==> config.mk <==
export PLATFORM = ihp-sg13g2
export DESIGN_NAME = gray_counter
export DESIGN_NICKNAME = d
export VERILOG_FILES = /design/src/rtl/gray_counter.sv
export SDC_FILE = /design/constraint.sdc
export NUM_CORES = 1
export LEC_CHECK = 0
export BUFFER_PORTS_ARGS = -buffer_cell sg13g2_buf_2
export CELL_PAD_IN_SITES_DETAIL_PLACEMENT = 1
export CELL_PAD_IN_SITES_GLOBAL_PLACEMENT = 2
export CORE_AREA = 35 35 98 101
export CTS_BUF_LIST = sg13g2_buf_8
export CTS_CLUSTER_DIAMETER = 120
export DETAILED_ROUTE_END_ITERATION = 12
export DIE_AREA = 0 0 133 136
export PLACE_DENSITY_LB_ADDON = 0.1
export REMOVE_ABC_BUFFERS = 1
export SLEW_MARGIN = 30
export SYNTH_ARGS = -nofsm -noshare
export SYNTH_HDL_FRONTEND = slang
export SYNTH_SLANG_ARGS = --single-unit
==> constraint.sdc <==
create_clock -name clk -period 1.2 [get_ports clk]
set_input_delay 0.12 -clock clk [delete_from_list [all_inputs] [get_ports clk]]
set_output_delay 0.12 -clock clk [all_outputs]
set_load 0.02 [all_outputs]
==> src/rtl/gray_counter.sv <==
// -----------------------------------------------------------------------------
// gray_counter
//
// Registered, parameterised up/down counter.
// - The primary output is the count in Gray code.
// - A binary shadow of the same count is also output.
// - A Gray-coded load value is converted to binary internally.
// - Both outputs come from flops and change in the same cycle.
//
// Optional feature macro: GRAY_CNT_TC_EN
//   When defined, the terminal-count pulse output `tc` and its flop exist.
//   When undefined, `tc` is absent from the port list.
//
// Parameters
//   WIDTH      counter width in bits (legal range 2..16)
//
// Ports
//   clk        clock; all state updates on the rising edge
//   rst        synchronous, active-high reset
//   en         count enable; one step per cycle while high
//   up_dn      direction: 1 = increment, 0 = decrement
//   load       synchronous load strobe (overrides en)
//   load_gray  Gray-coded value to load
//   gray       registered Gray-code count
//   bin        registered binary equivalent of gray
//   tc         one-cycle pulse on the cycle the outputs first show a wrapped
//              value (GRAY_CNT_TC_EN only)
// -----------------------------------------------------------------------------
module gray_counter #(
  parameter int WIDTH = 4
) (
  input  logic             clk,
  input  logic             rst,
  input  logic             en,
  input  logic             up_dn,
  input  logic             load,
  input  logic [WIDTH-1:0] load_gray,
  output logic [WIDTH-1:0] gray,
`ifdef GRAY_CNT_TC_EN
  output logic [WIDTH-1:0] bin,
  output logic             tc
`else
  output logic [WIDTH-1:0] bin
`endif
);

  localparam logic [WIDTH-1:0] ALL_ONES = {WIDTH{1'b1}};
  localparam logic [WIDTH-1:0] ZERO     = {WIDTH{1'b0}};
  localparam logic [WIDTH-1:0] ONE      = {{(WIDTH-1){1'b0}}, 1'b1};

  // Binary to Gray: each Gray bit is the XOR of adjacent binary bits.
  function automatic logic [WIDTH-1:0] bin2gray(input logic [WIDTH-1:0] b);
    return b ^ (b >> 1);
  endfunction

  // Gray to binary: the MSB passes through; each lower bit is the running
  // XOR of all Gray bits above and including it.
  function automatic logic [WIDTH-1:0] gray2bin(input logic [WIDTH-1:0] g);
    logic [WIDTH-1:0] b;
    b[WIDTH-1] = g[WIDTH-1];
    for (int i = WIDTH - 2; i >= 0; i--) begin
      b[i] = b[i+1] ^ g[i];
    end
    return b;
  endfunction

  logic [WIDTH-1:0] r_cnt;
  logic [WIDTH-1:0] r_gray;
  logic [WIDTH-1:0] w_next_cnt;
`ifdef GRAY_CNT_TC_EN
  logic             r_tc;
  logic             w_wrap;
`endif

  // Next-count selection with priority load > en > hold.
  always_comb begin
    w_next_cnt = r_cnt;
    if (load) begin
      w_next_cnt = gray2bin(load_gray);
    end else if (en) begin
      if (up_dn) begin
        w_next_cnt = r_cnt + ONE;
      end else begin
        w_next_cnt = r_cnt - ONE;
      end
    end else begin
      w_next_cnt = r_cnt;
    end
  end

`ifdef GRAY_CNT_TC_EN
  // Wrap detection: only a counting step can wrap; a load never flags tc.
  always_comb begin
    w_wrap = 1'b0;
    if (load) begin
      w_wrap = 1'b0;
    end else if (en) begin
      if (up_dn) begin
        w_wrap = (r_cnt == ALL_ONES);
      end else begin
        w_wrap = (r_cnt == ZERO);
      end
    end else begin
      w_wrap = 1'b0;
    end
  end
`endif

  // Count, Gray and terminal-count registers. The Gray flop is loaded from
  // the next binary count so it is never a decode of the count flops.
  always_ff @(posedge clk) begin
    if (rst) begin
      r_cnt  <= ZERO;
      r_gray <= ZERO;
`ifdef GRAY_CNT_TC_EN
      r_tc   <= 1'b0;
`endif
    end else begin
      r_cnt  <= w_next_cnt;
      r_gray <= bin2gray(w_next_cnt);
`ifdef GRAY_CNT_TC_EN
      r_tc   <= w_wrap;
`endif
    end
  end

  assign gray = r_gray;
  assign bin  = r_cnt;
`ifdef GRAY_CNT_TC_EN
  assign tc   = r_tc;
`endif

endmodule
# After elaboration in Yosys (flattened, before gate mapping)
# Index checks and enable logic that the tools add are counted.
[op_classes] add_sub_neg=2 n_mux=3 bitwise_logic=4
[ops] operator="two-way mux 4 bit" n=3
[ops] operator="adder 4 x 1 -> 4 bit (second input constant)" n=1
[ops] operator="subtractor 4 x 1 -> 4 bit (second input constant)" n=1
[ops] operator="bitwise XOR 4 x 3 -> 4 bit" n=1
[ops] operator="bitwise XOR 1 bit" n=3
[totals] regBits=8 input_bits=9 output_inout_bits=8 elab_cells=11

# Depth between registers and ports, before layout
# Gate-level depths: netlist of run 1.
[depth] depth_word=5 ltp_mapped=5 depth_no_buf=5

# Least setup slack after synthesis of run 1
# OpenSTA, ideal clock, no wires.
[synth_timing] path_type="flip-flop to flip-flop" from="reg r_cnt[0] (netlist: bin[0])" to="reg r_cnt[3] (netlist: bin[3])" setup_time_ns=0.116 t_arrival_ns=0.861 t_required_ns=1.084 slack_ns=0.222 path_stages_with_launch=6 n_path_buf=0 synth_period_minus_slack_ns=0.978 path_cell_list="dfrbpq_1 -> and4_2 -> o21ai_1 -> xor2_1 -> o21ai_1 -> and2_1"
[synth_via] elab_chain_len=4 elab_cells_between_ends=5 classes_between="add/sub: 2; mux: 3"
[synth_lines] item="start, declared" line="67" source="logic [WIDTH-1:0] r_cnt;"
[synth_lines] item="start signal, assigned" line="119" source="r_cnt <= w_next_cnt;"
[synth_lines] item="subtractor 4 x 1 -> 4 bit or adder 4 x 1 -> 4 bit (tied branches)" line="84, 82"
[synth_lines] item="two-way mux 4 bit *" line="81" source="if (up_dn) begin"
[synth_lines] item="two-way mux 4 bit *" line="80" source="end else if (en) begin"
[synth_lines] item="two-way mux 4 bit *" line="78" source="if (load) begin"
# Every way passes the cells marked *; elsewhere a longest branch is shown, timed or not.
# A chain may end at the register's enable or synchronous reset.

# Worst setup path in the final report of run 1
[layout_timing] from="reg r_cnt[0] (netlist: bin[0])" to="reg r_gray[2] (netlist: gray[2])"
[layout_via] elab_chain_len=5 elab_cells_between_ends=6 classes_between="add/sub: 2; mux: 3; bitwise: 1"
[layout_lines] item="subtractor 4 x 1 -> 4 bit or adder 4 x 1 -> 4 bit (tied branches)" line="84, 82"
[layout_lines] item="two-way mux 4 bit *" line="81"
[layout_lines] item="two-way mux 4 bit *" line="80"
[layout_lines] item="two-way mux 4 bit *" line="78"
[layout_lines] item="bitwise XOR 4 x 3 -> 4 bit *" line="53" source="return b ^ (b >> 1);"
[layout_lines] item="end signal, assigned" line="120" source="r_gray <= bin2gray(w_next_cnt);"
[layout_lines] item="end, declared" line="68" source="logic [WIDTH-1:0] r_gray;"
# Marked as above.

==> flow_summary.toml, run 1 <==
[run_status]
outcome = "finished clean"

[clock_tree]
clock-sinks = 7
cts_root_buf = "buf_8"
cts_setup_buffers = 0
cts_tree = "built"
ctsHtreeMaxLevel = 1
cts.hold.buffers_added = 0
cts.clk_slew.worst_paths_ns = 0.02
clock_latency_ns = 0.12
post_cts_resized = 0
clock_path_buffers = 2
numCtsBuffers = 3

[power_and_ir_drop]
ir_worst_vdd_v = 0.00137
switching_share = 0.204
p_leak_nw = 170
power_density_mw_per_mm2 = 727
power_frac_clock = 0.340
p_int_mw = 0.591
combPwrFrac = 0.177
pwr-share-seq = 0.483
switchingPower_mw = 0.151

[logic_synthesis]
yosys_register_bits = 7
avgSynthCellArea_um2 = 15.9
synthDistinctLibCells = 15
yosysWarnings = 1
postSynthCellCount = 48
synth-seq-area-share = 0.449
synth_area_um2 = 764

[die]
die_area_mm2 = 0.0181
die_w_um = 133
tap_cells = 0
pin_count = 17
die_y_um = 136
fp.coreArea_mm2 = 0.00380
start_util = 0.201
num_rows = 16

[final_layout]
layout_commonest_cell = "buf_2"
final_cell_mix = "buf_2 (16), o21ai_1 (8), dfrbpq_1 (7), tiehi (7), xor2_1 (6)"
finalInstanceArea_mm2 = 0.00102
areaGrowthSynthToFinish_pct = 33.7
diodes = 0
drive_above_1_share = 0.274
fin_nets = 83

[critical_path]
path_cells = "and4_2, o21ai_1, xor2_1, xnor2_1, a21oi_1"
end_kind = "flop"
cp_slowest_stage_delay_ns = 0.24
crit_fanout = 7
start_kind = "flop"
cp.arrival_ns = 1.00
path_class = "reg -> reg"
cp_slowest_cell = "dfrbpq_1"
cp.required_ns = 1.19

[timing]
fin_crit_ns = 1.01
period_share = 0.839
skew_ns = 0.00147
final.setup.tns_ns = 0
max_clock_freq_mhz = 994
drv_fanout = 0
setup_violations = 0
slew_headroom = 0.922
finalMaxSlewViolations = 0
tightest_slew_ns = 0.196
grt_setup_unrepaired = "false"
hold_viol = 0

[placed_design]
gp_congestion = 0.467
placed_area_um2 = 945
hpwlAfterDp_um = 1600
port_buffers = 16

[grt]
grtUsageTotal = 0.0142
antenna_found_initial = 0
grt_max_degree = 8
grt_pass1_vias = 409
grt_pass1_wl_um = 2620
gr-total-overflow = 0

[hold_path]
worstHoldPathType = "in -> reg"

[detailed_routing]
post_drt_wl_per_cell_um = 25.1
drcViolationCount = 0
route.metal3.wl_um = 892
vias = 371
vias_per_cell = 5.08
routed_wl_um = 1830
wl_metal4_um = 0
metal2_length_um = 937
drtPass1Iterations = 2
drt_iter0_drc = 6
route.antenna.remaining_nets = 0

[run]
max_cap_violations = 0
kinds of logic (layout without fill, tap and decap cells):
| family | Yosys count | in the layout | share of synthesized area |
|---|---|---|---|
| other cells | 1 | 7 | 0.00950 |
| simple gates | 13 | 13 | 0.157 |
| flops | 7 | 7 | 0.449 |
| xor+xnor | 11 | 11 | 0.209 |
| buf+inv | 4 | 23 | 0.0333 |
| compound gates | 12 | 12 | 0.143 |
power groups by stage:
stage	Sequential (mW)	Combinational [mW]	Clock, mW
global placement	0.361	0.139	0
CTS	0.360	0.137	0.259
finish	0.359	0.131	0.252
floorplan	0.375	0.0677	0
detailed placement	0.362	0.136	0
global route	0.361	0.147	0.266
per-layer routing:
layer	global-route usage	vias to the layer above	share of wire
Metal5	0	-	0
Metal3	0.0227	0	0.49
Metal1	-	208	-
Metal2	0.0355	163	0.51
Metal4	0	0	0
synthesized netlist by cell type:
master | number | area share
a21oi_1 | 4 | 0.048
and2_1 | 3 | 0.036
and3_1 | 1 | 0.017
and4_2 | 1 | 0.021
buf_1 | 2 | 0.019
dfrbpq_1 | 7 | 0.45
inv_1 | 2 | 0.014
nand2_1 | 4 | 0.038
nor2_1 | 2 | 0.019
nor3_1 | 1 | 0.012
nor4_1 | 1 | 0.014
o21ai_1 | 8 | 0.095
tiehi | 1 | 0.0095
xnor2_1 | 5 | 0.095
xor2_1 | 6 | 0.11
per-stage QoR:
stage / hold WS, ns / cells / total power, mW / setup WS (ns) / utilization
detailed placement: 0.248 / 69 / 0.498 / 0.164 / 0.249
global route: 0.124 / 73 / 0.775 / 0.0991 / 0.269
CTS: 0.117 / 73 / 0.755 / 0.152 / 0.269
floorplan: 0.176 / 52 / 0.443 / 0.219 / -
finish: 0.122 / 73 / 0.743 / 0.194 / 0.269
global placement: 0.248 / 69 / 0.500 / 0.165 / 0.249
final timing paths:
| kind | start | end | slack (ns) | cells after the start |
|---|---|---|---|---|
| setup / recovery | bin[0] | gray[2] | 0.19 | 5 |
| hold reg to reg | bin[3] | gray[2] | 0.47 | 3 |
| hold / removal | rst | bin[0] | 0.12 | 2 |
| setup reg to reg | bin[0] | gray[2] | 0.19 | 5 |
registers in the layout, indices dropped and copies added, names as in the netlist:
register and count:
bin 4, gray 3
layout make-up:
class / instances / area, um^2
inverter: 2 / 10.9
sequential: 7 / 343
fill: 302 / 2780
multi-input combinational: 36 / 388
tie: 7 / 50.8
clock inverter: 1 / 5.44
clock buffer: 3 / 70.8
timing repair buffer: 17 / 152
critical path, delay by kind of cell (launching register included):
kind	cells	cell delay, ns
XOR/XNOR	2	0.26
AND/OR/NAND/NOR	1	0.21
AO/OA/AOI/OAI	2	0.16
flip-flops	1	0.24
Note: power is estimated with default switching activity, not from simulation.
==> inputs of run 2 (changes only) <==
--- a/config.mk
+++ b/config.mk
@@ -5,6 +5,7 @@
 export SDC_FILE = /design/constraint.sdc
 export NUM_CORES = 1
 export LEC_CHECK = 0
+export ABC_AREA = 1
 export BUFFER_PORTS_ARGS = -buffer_cell sg13g2_buf_2
 export CELL_PAD_IN_SITES_DETAIL_PLACEMENT = 1
 export CELL_PAD_IN_SITES_GLOBAL_PLACEMENT = 2
==> constraint.sdc (replaced) <==
create_clock -name clk -period 0.9 [get_ports clk]
set_input_delay 0.09 -clock clk [delete_from_list [all_inputs] [get_ports clk]]
set_output_delay 0.09 -clock clk [all_outputs]
set_load 0.02 [all_outputs]
==> run 2 against run 1 <==
  * The run now ends with setup timing unresolved
  * Largest power group unchanged
  * Register-to-register slack lost 0.22 ns
  * Critical path type unchanged
  * Routed wire length grew 14%
  * Fmax grew 8.7%
  * Clock skew is essentially flat
  * Cell count grew 37%
  * Worst hold slack gained 0.056 ns
  * Synthesized cell count grew 38%
  * Count of clock-buffer cells in the layout is the same
  * Critical path depth grew 3
  * Clock power grew 35%
==> flow_summary.toml, run 2 <==
[run_status]
outcome = "complete, but fails checks"
violations = "setup timing"

[timing]
setup_ws_ns = -0.0257
fin_crit_ns = 0.926
skew_ns = 0.00118
max_clock_freq_mhz = 1080
tightest_slew_ns = 0.131
whs_ns = 0.178
grt_setup_unrepaired = "true"
slew_headroom = 0.948
hold_viol = 0
drv_fanout = 0
finalMaxSlewViolations = 0
period_share = 1.03
setup_violations = 4

[detailed_routing]
drt_iter0_drc = 10
route.antenna.remaining_nets = 0
route.metal3.wl_um = 928
vias_per_cell = 4.56
routed_wl_um = 2090
vias = 456
drcViolationCount = 0
wl_metal4_um = 0
metal2_length_um = 1170
post_drt_wl_per_cell_um = 20.9
drtPass1Iterations = 3

[die]
tap_cells = 0
fp.coreArea_mm2 = 0.00380
die_w_um = 133
die_area_mm2 = 0.0181
die_y_um = 136
pin_count = 17
num_rows = 16
start_util = 0.219

[critical_path]
cpMostUsedCell = "nand3_1"
cp.required_ns = 0.91
rr_worst_depth = 8
crit_fanout = 4
path_cells = "nor2_2, nand3_1, buf_1, nand3_1, nand3_1, nand3_1, buf_1, inv_1"
path_class = "reg -> reg"
cp_slowest_cell = "dfrbpq_2"
crit_start = "bin[1]"
worstReg2RegEnd = "bin[3]"
start_kind = "flop"
end_kind = "flop"
regToRegSetupSlack_ns = -0.03
cp_slowest_stage_delay_ns = 0.19
r2r-start = "bin[1]"
cp.arrival_ns = 0.93

[grt]
grt_max_degree = 8
grt_pass1_wl_um = 3240
gr-total-overflow = 0
grtUsageTotal = 0.0167
grt_pass1_vias = 528
antenna_found_initial = 0

[run]
max_cap_violations = 0

[logic_synthesis]
synthDistinctLibCells = 17
synth-seq-area-share = 0.413
synthFlopType = "dfrbpq_1"
avgSynthCellArea_um2 = 12.6
synthTopCellsByCount = "nand2_1 (15), inv_1 (10), nand3_1 (9)"
synthTopCellsByArea = "dfrbpq_1 (41%), nand2_1 (13%), nand3_1 (9.8%)"
yosysTopAreaCell = "dfrbpq_1"
post-synth-top-area-fraction = 0.413
yosysWarnings = 1
postSynthCellCount = 66
yosys_register_bits = 7
synth_area_um2 = 831
synth_most_common_cell = "nand2_1"

[final_layout]
areaGrowthSynthToFinish_pct = 43.0
layout_commonest_cell = "buf_2"
fin_nets = 110
drive_above_1_share = 0.360
final_cell_mix = "buf_2 (16), inv_1 (10), nand2_1 (10)"
multi_input_comb_area_um2 = 432
largest_register_ffs = 4
diodes = 0
n_fill_cell = 310
seq_area_um2 = 348

[placed_design]
port_buffers = 16
gp_congestion = 0.478
hpwlAfterDp_um = 1820
dp_slack_ns = -0.0498

[clock_tree]
numCtsBuffers = 3
clock_latency_ns = 0.12
ctsHtreeMaxLevel = 1
cts_root_buf = "buf_8"
cts_tree = "built"
cts.hold.buffers_added = 0
cts.clk_slew.worst_paths_ns = 0.02
clock_path_buffers = 2
clock-sinks = 7

[power_and_ir_drop]
switchingPower_mw = 0.219
switching_share = 0.214
combPwrFrac = 0.193
p_int_mw = 0.804
ir_worst_vdd_v = 0.00367
pwr-share-seq = 0.474
power_frac_clock = 0.333
p_leak_nw = 158
power_density_mw_per_mm2 = 862

[hold_path]
min_from = "rst"
worstHoldPathType = "in -> reg"
holdPathStages = 4
hold_end = "bin[0]"
run 2: cell types whose count changed after synthesis, moves of 3 or more:
cell	change
nand2b_1	+3
xor2_1	-5
o21ai_1	-7
inv_1	+8
nand2_1	+11
xnor2_1	-3
and2_1	-3
nand3_1	+9
run 2: cell type report:
type / instances / area share
sequential: 7 / 0.293
clock inverter: 1 / 0.00458
clock buffer: 3 / 0.0595
inverter: 12 / 0.0595
tie: 7 / 0.0427
timing repair buffer: 25 / 0.177
multi-input combinational: 45 / 0.363
run 2: stage by stage:
step	cell area (um^2)	util	std cells	setup TNS, ns	power (mW)
after floorplan	867	-	71	0	0.593
after global placement	1060	0.278	93	-0.0521	0.674
after detailed placement	1060	0.278	93	-0.121	0.676
after CTS	1150	0.303	98	-0.0424	1.03
after global routing	1190	0.313	100	-0.587	1.08
final	1190	0.313	100	-0.0374	1.02
run 2: power groups by stage:
stage,combinational [mW],clock (mW),sequential [mW]
after floorplan,0.0840,0,0.509
after global placement,0.191,0,0.483
after detailed placement,0.192,0,0.484
after CTS,0.195,0.347,0.486
after global routing,0.224,0.366,0.489
final,0.197,0.341,0.485
run 2: cell families after synthesis:
kind of cell              count (synthesis)  synth area share
xor gates and xnor gates                  3            0.0524
AOI/OAI and AO/OA                         6            0.0655
DFF                                       7             0.413
other                                     1           0.00873
buffers and inverters                    13            0.0917
and+or+nand+nor                          36             0.369
run 2: worst max path at each step:
stage	cells past startpoint	to	slack [ns]
5_1_grt	8	bin[3]	-0.14
6_report	8	bin[3]	-0.03
4_1_cts	7	gray[2]	-0.03
3_3_place_gp	8	gray[2]	-0.03
3_5_place_dp	8	gray[1]	-0.05
2_1_floorplan	8	gray[2]	0.02
run 2: critical path: cells and delay by family, from the launching register on:
kind                   cells  cell delay (ns)
AND/OR/NAND/NOR            5             0.44
flip-flops                 1             0.19
buffers and inverters      3             0.20
run 2: metal layers:
metal / GRT usage / vias to the layer above / share of wire
Metal1: - / 269 / -
Metal2: 0.0416 / 187 / 0.56
Metal3: 0.0270 / 0 / 0.44
Metal4: 0 / 0 / 0
Metal5: 0 / - / 0
run 2: what timing repair did:
item / CTS / global route
setup buffers: 1 / 2
pin swaps: 6 / 5
resized for setup: 6 / 5
setup endpoints to repair: 5 / 7
==> inputs of run 3 (changes only) <==
--- a/config.mk
+++ b/config.mk
@@ -5,8 +5,6 @@
 export SDC_FILE = /design/constraint.sdc
 export NUM_CORES = 1
 export LEC_CHECK = 0
-export ABC_AREA = 1
-export BUFFER_PORTS_ARGS = -buffer_cell sg13g2_buf_2
 export CELL_PAD_IN_SITES_DETAIL_PLACEMENT = 1
 export CELL_PAD_IN_SITES_GLOBAL_PLACEMENT = 2
 export CORE_AREA = 35 35 98 101
@@ -14,6 +12,7 @@
 export CTS_CLUSTER_DIAMETER = 120
 export DETAILED_ROUTE_END_ITERATION = 12
 export DIE_AREA = 0 0 133 136
+export DONT_BUFFER_PORTS = 1
 export PLACE_DENSITY_LB_ADDON = 0.1
 export REMOVE_ABC_BUFFERS = 1
 export SLEW_MARGIN = 30
==> run 3 against run 2 <==
  * The run still ends with setup timing unresolved
  * Non-clock buffer count down 14
  * Sequential power up 1%
  * Largest power group unchanged
  * Cell area down 19%
  * Via count down 26%
  * Critical path depth down 2
  * Sequential cell count unchanged
  * Highest routed layer unchanged
  * Total power down 4.5%
  * Worst setup slack worse by 0.0099 ns
  * Worst hold slack worse by 0.16 ns
  * Clock skew about the same
  * Clock power about the same
  * Critical path type unchanged
  * Largest cell class unchanged
==> flow_summary.toml, run 3 (synthesis results as in run 1) <==
[run_status]
outcome = "complete, but fails checks"
violations = "setup timing"

[timing]
hold_viol = 0
skew_ns = 0.00136
setup_violations = 5
tightest_slew_ns = 0.191
period_share = 1.04
drv_fanout = 0
max_clock_freq_mhz = 1070
grt_setup_unrepaired = "true"
setup_ws_ns = -0.0356
slew_headroom = 0.924
finalMaxSlewViolations = 0
fin_crit_ns = 0.936

[power_and_ir_drop]
power_frac_clock = 0.346
ir_worst_vdd_v = 0.00493
power_density_mw_per_mm2 = 1010
pwr-share-seq = 0.503
p_leak_nw = 175
switchingPower_mw = 0.195
switching_share = 0.200
p_total_mw = 0.978
p_int_mw = 0.782
combPwrFrac = 0.151

[grt]
grt_max_degree = 10
grtUsageTotal = 0.0148
gr-total-overflow = 0
metal3_usage = 0.0254
grt_pass1_vias = 391
metal2_usage = 0.0347
grtUsagemetal4 = 0
grt_pass1_wl_um = 2710
grt_busiest_layer = "Metal2"
antenna_found_initial = 0

[clock_tree]
cts_tree = "built"
cts.clk_slew.worst_paths_ns = 0.02
numCtsBuffers = 3
clock_path_buffers = 2
clock-sinks = 7
cts_root_buf = "buf_8"
clock_latency_ns = 0.12
ctsHtreeMaxLevel = 1

[placed_design]
port_buffers = 0
dp_slack_ns = -0.0889
hpwlAfterDp_um = 1570
placed_area_um2 = 860
dp_cells = 61
gp_congestion = 0.473

[detailed_routing]
vias_per_cell = 5.03
drtPass1Iterations = 2
route.antenna.remaining_nets = 0
drcViolationCount = 0
routed_wl_um = 1770
drt_iter0_drc = 6
post_drt_wl_per_cell_um = 26.4
vias = 337

[critical_path]
crit_fanout = 6
rr_worst_depth = 6
start_kind = "flop"
path_class = "reg -> reg"
cp.arrival_ns = 0.94
cp.required_ns = 0.91
end_kind = "flop"

[final_layout]
final_util = 0.254
finalInstanceArea_um2 = 965
largest_register_ffs = 4
diodes = 0
final_cell_mix = "buf_1 (10), o21ai_1 (8), tiehi (7)"
layoutNonFillerInstCount = 67
n_fill_cell = 291
areaGrowthSynthToFinish_pct = 26.4
fin_nets = 77
layout_commonest_cell = "buf_1"
drive_above_1_share = 0.119

[die]
num_rows = 16
die_w_um = 133
start_util = 0.201
die_area_mm2 = 0.0181
tap_cells = 0
fp.coreArea_mm2 = 0.00380
die_y_um = 136
pin_count = 17

[hold_path]
holdPathStages = 1
worstHoldPathType = "in -> reg"

[run]
max_cap_violations = 0
[run 3: timing repair]
action                                  CTS  global route
setup buffers                             1             2
hold buffers                              0             0
resized for setup                         2             1
endpoints found under the setup margin    6             6
endpoints found under the hold margin     0             0
pin swaps                                 5             4
[run 3: routing by layer]
layer / wire length [um] / vias to the layer above
Metal5: 0 / -
Metal4: 0 / 0
Metal3: 903 / 0
Metal2: 866 / 140
Metal1: - / 197
[run 3: cell type report]
class	instances	area (um^2)	area share
Sequential cell	7	347	0.359
Inverter	2	10.9	0.0113
Multi-Input combinational cell	36	399	0.414
Timing Repair Buffer	11	81.6	0.0846
Tie cell	7	50.8	0.0526
Clock buffer	3	70.8	0.0733
Clock inverter	1	5.44	0.00564
[run 3: power groups by stage]
stage / clock (mW) / combinational (mW) / sequential (mW)
floorplan: 0 / 0.0903 / 0.500
global placement: 0 / 0.149 / 0.493
detailed placement: 0 / 0.145 / 0.493
CTS: 0.346 / 0.149 / 0.493
global route: 0.363 / 0.170 / 0.497
finish: 0.338 / 0.147 / 0.492
[run 3: path summary, 6_finish.rpt]
path,slack [ns],to,start
setup / recovery,-0.04,bin[2],bin[1]
hold / removal,0.02,bin[0],rst
setup reg to reg,-0.04,bin[2],bin[1]
hold reg to reg,0.46,gray[2],bin[3]
[run 3: critical path, cell delays in order, from the launching register on]
cell and delay [ns]:
dfrbpq_2 0.20, and3_1 0.09, o21ai_1 0.10, xor2_1 0.20, buf_1 0.11, o21ai_1 0.05
and2_1 0.07
[run 3: per-stage QoR]
step / TNS (ns) / hold WS, ns
2_1_floorplan: -0.294 / 0.146
3_3_place_gp: -0.441 / 0.151
3_5_place_dp: -0.384 / 0.149
4_1_cts: -0.231 / 0.0186
5_1_grt: -0.611 / 0.0268
6_report: -0.143 / 0.0223
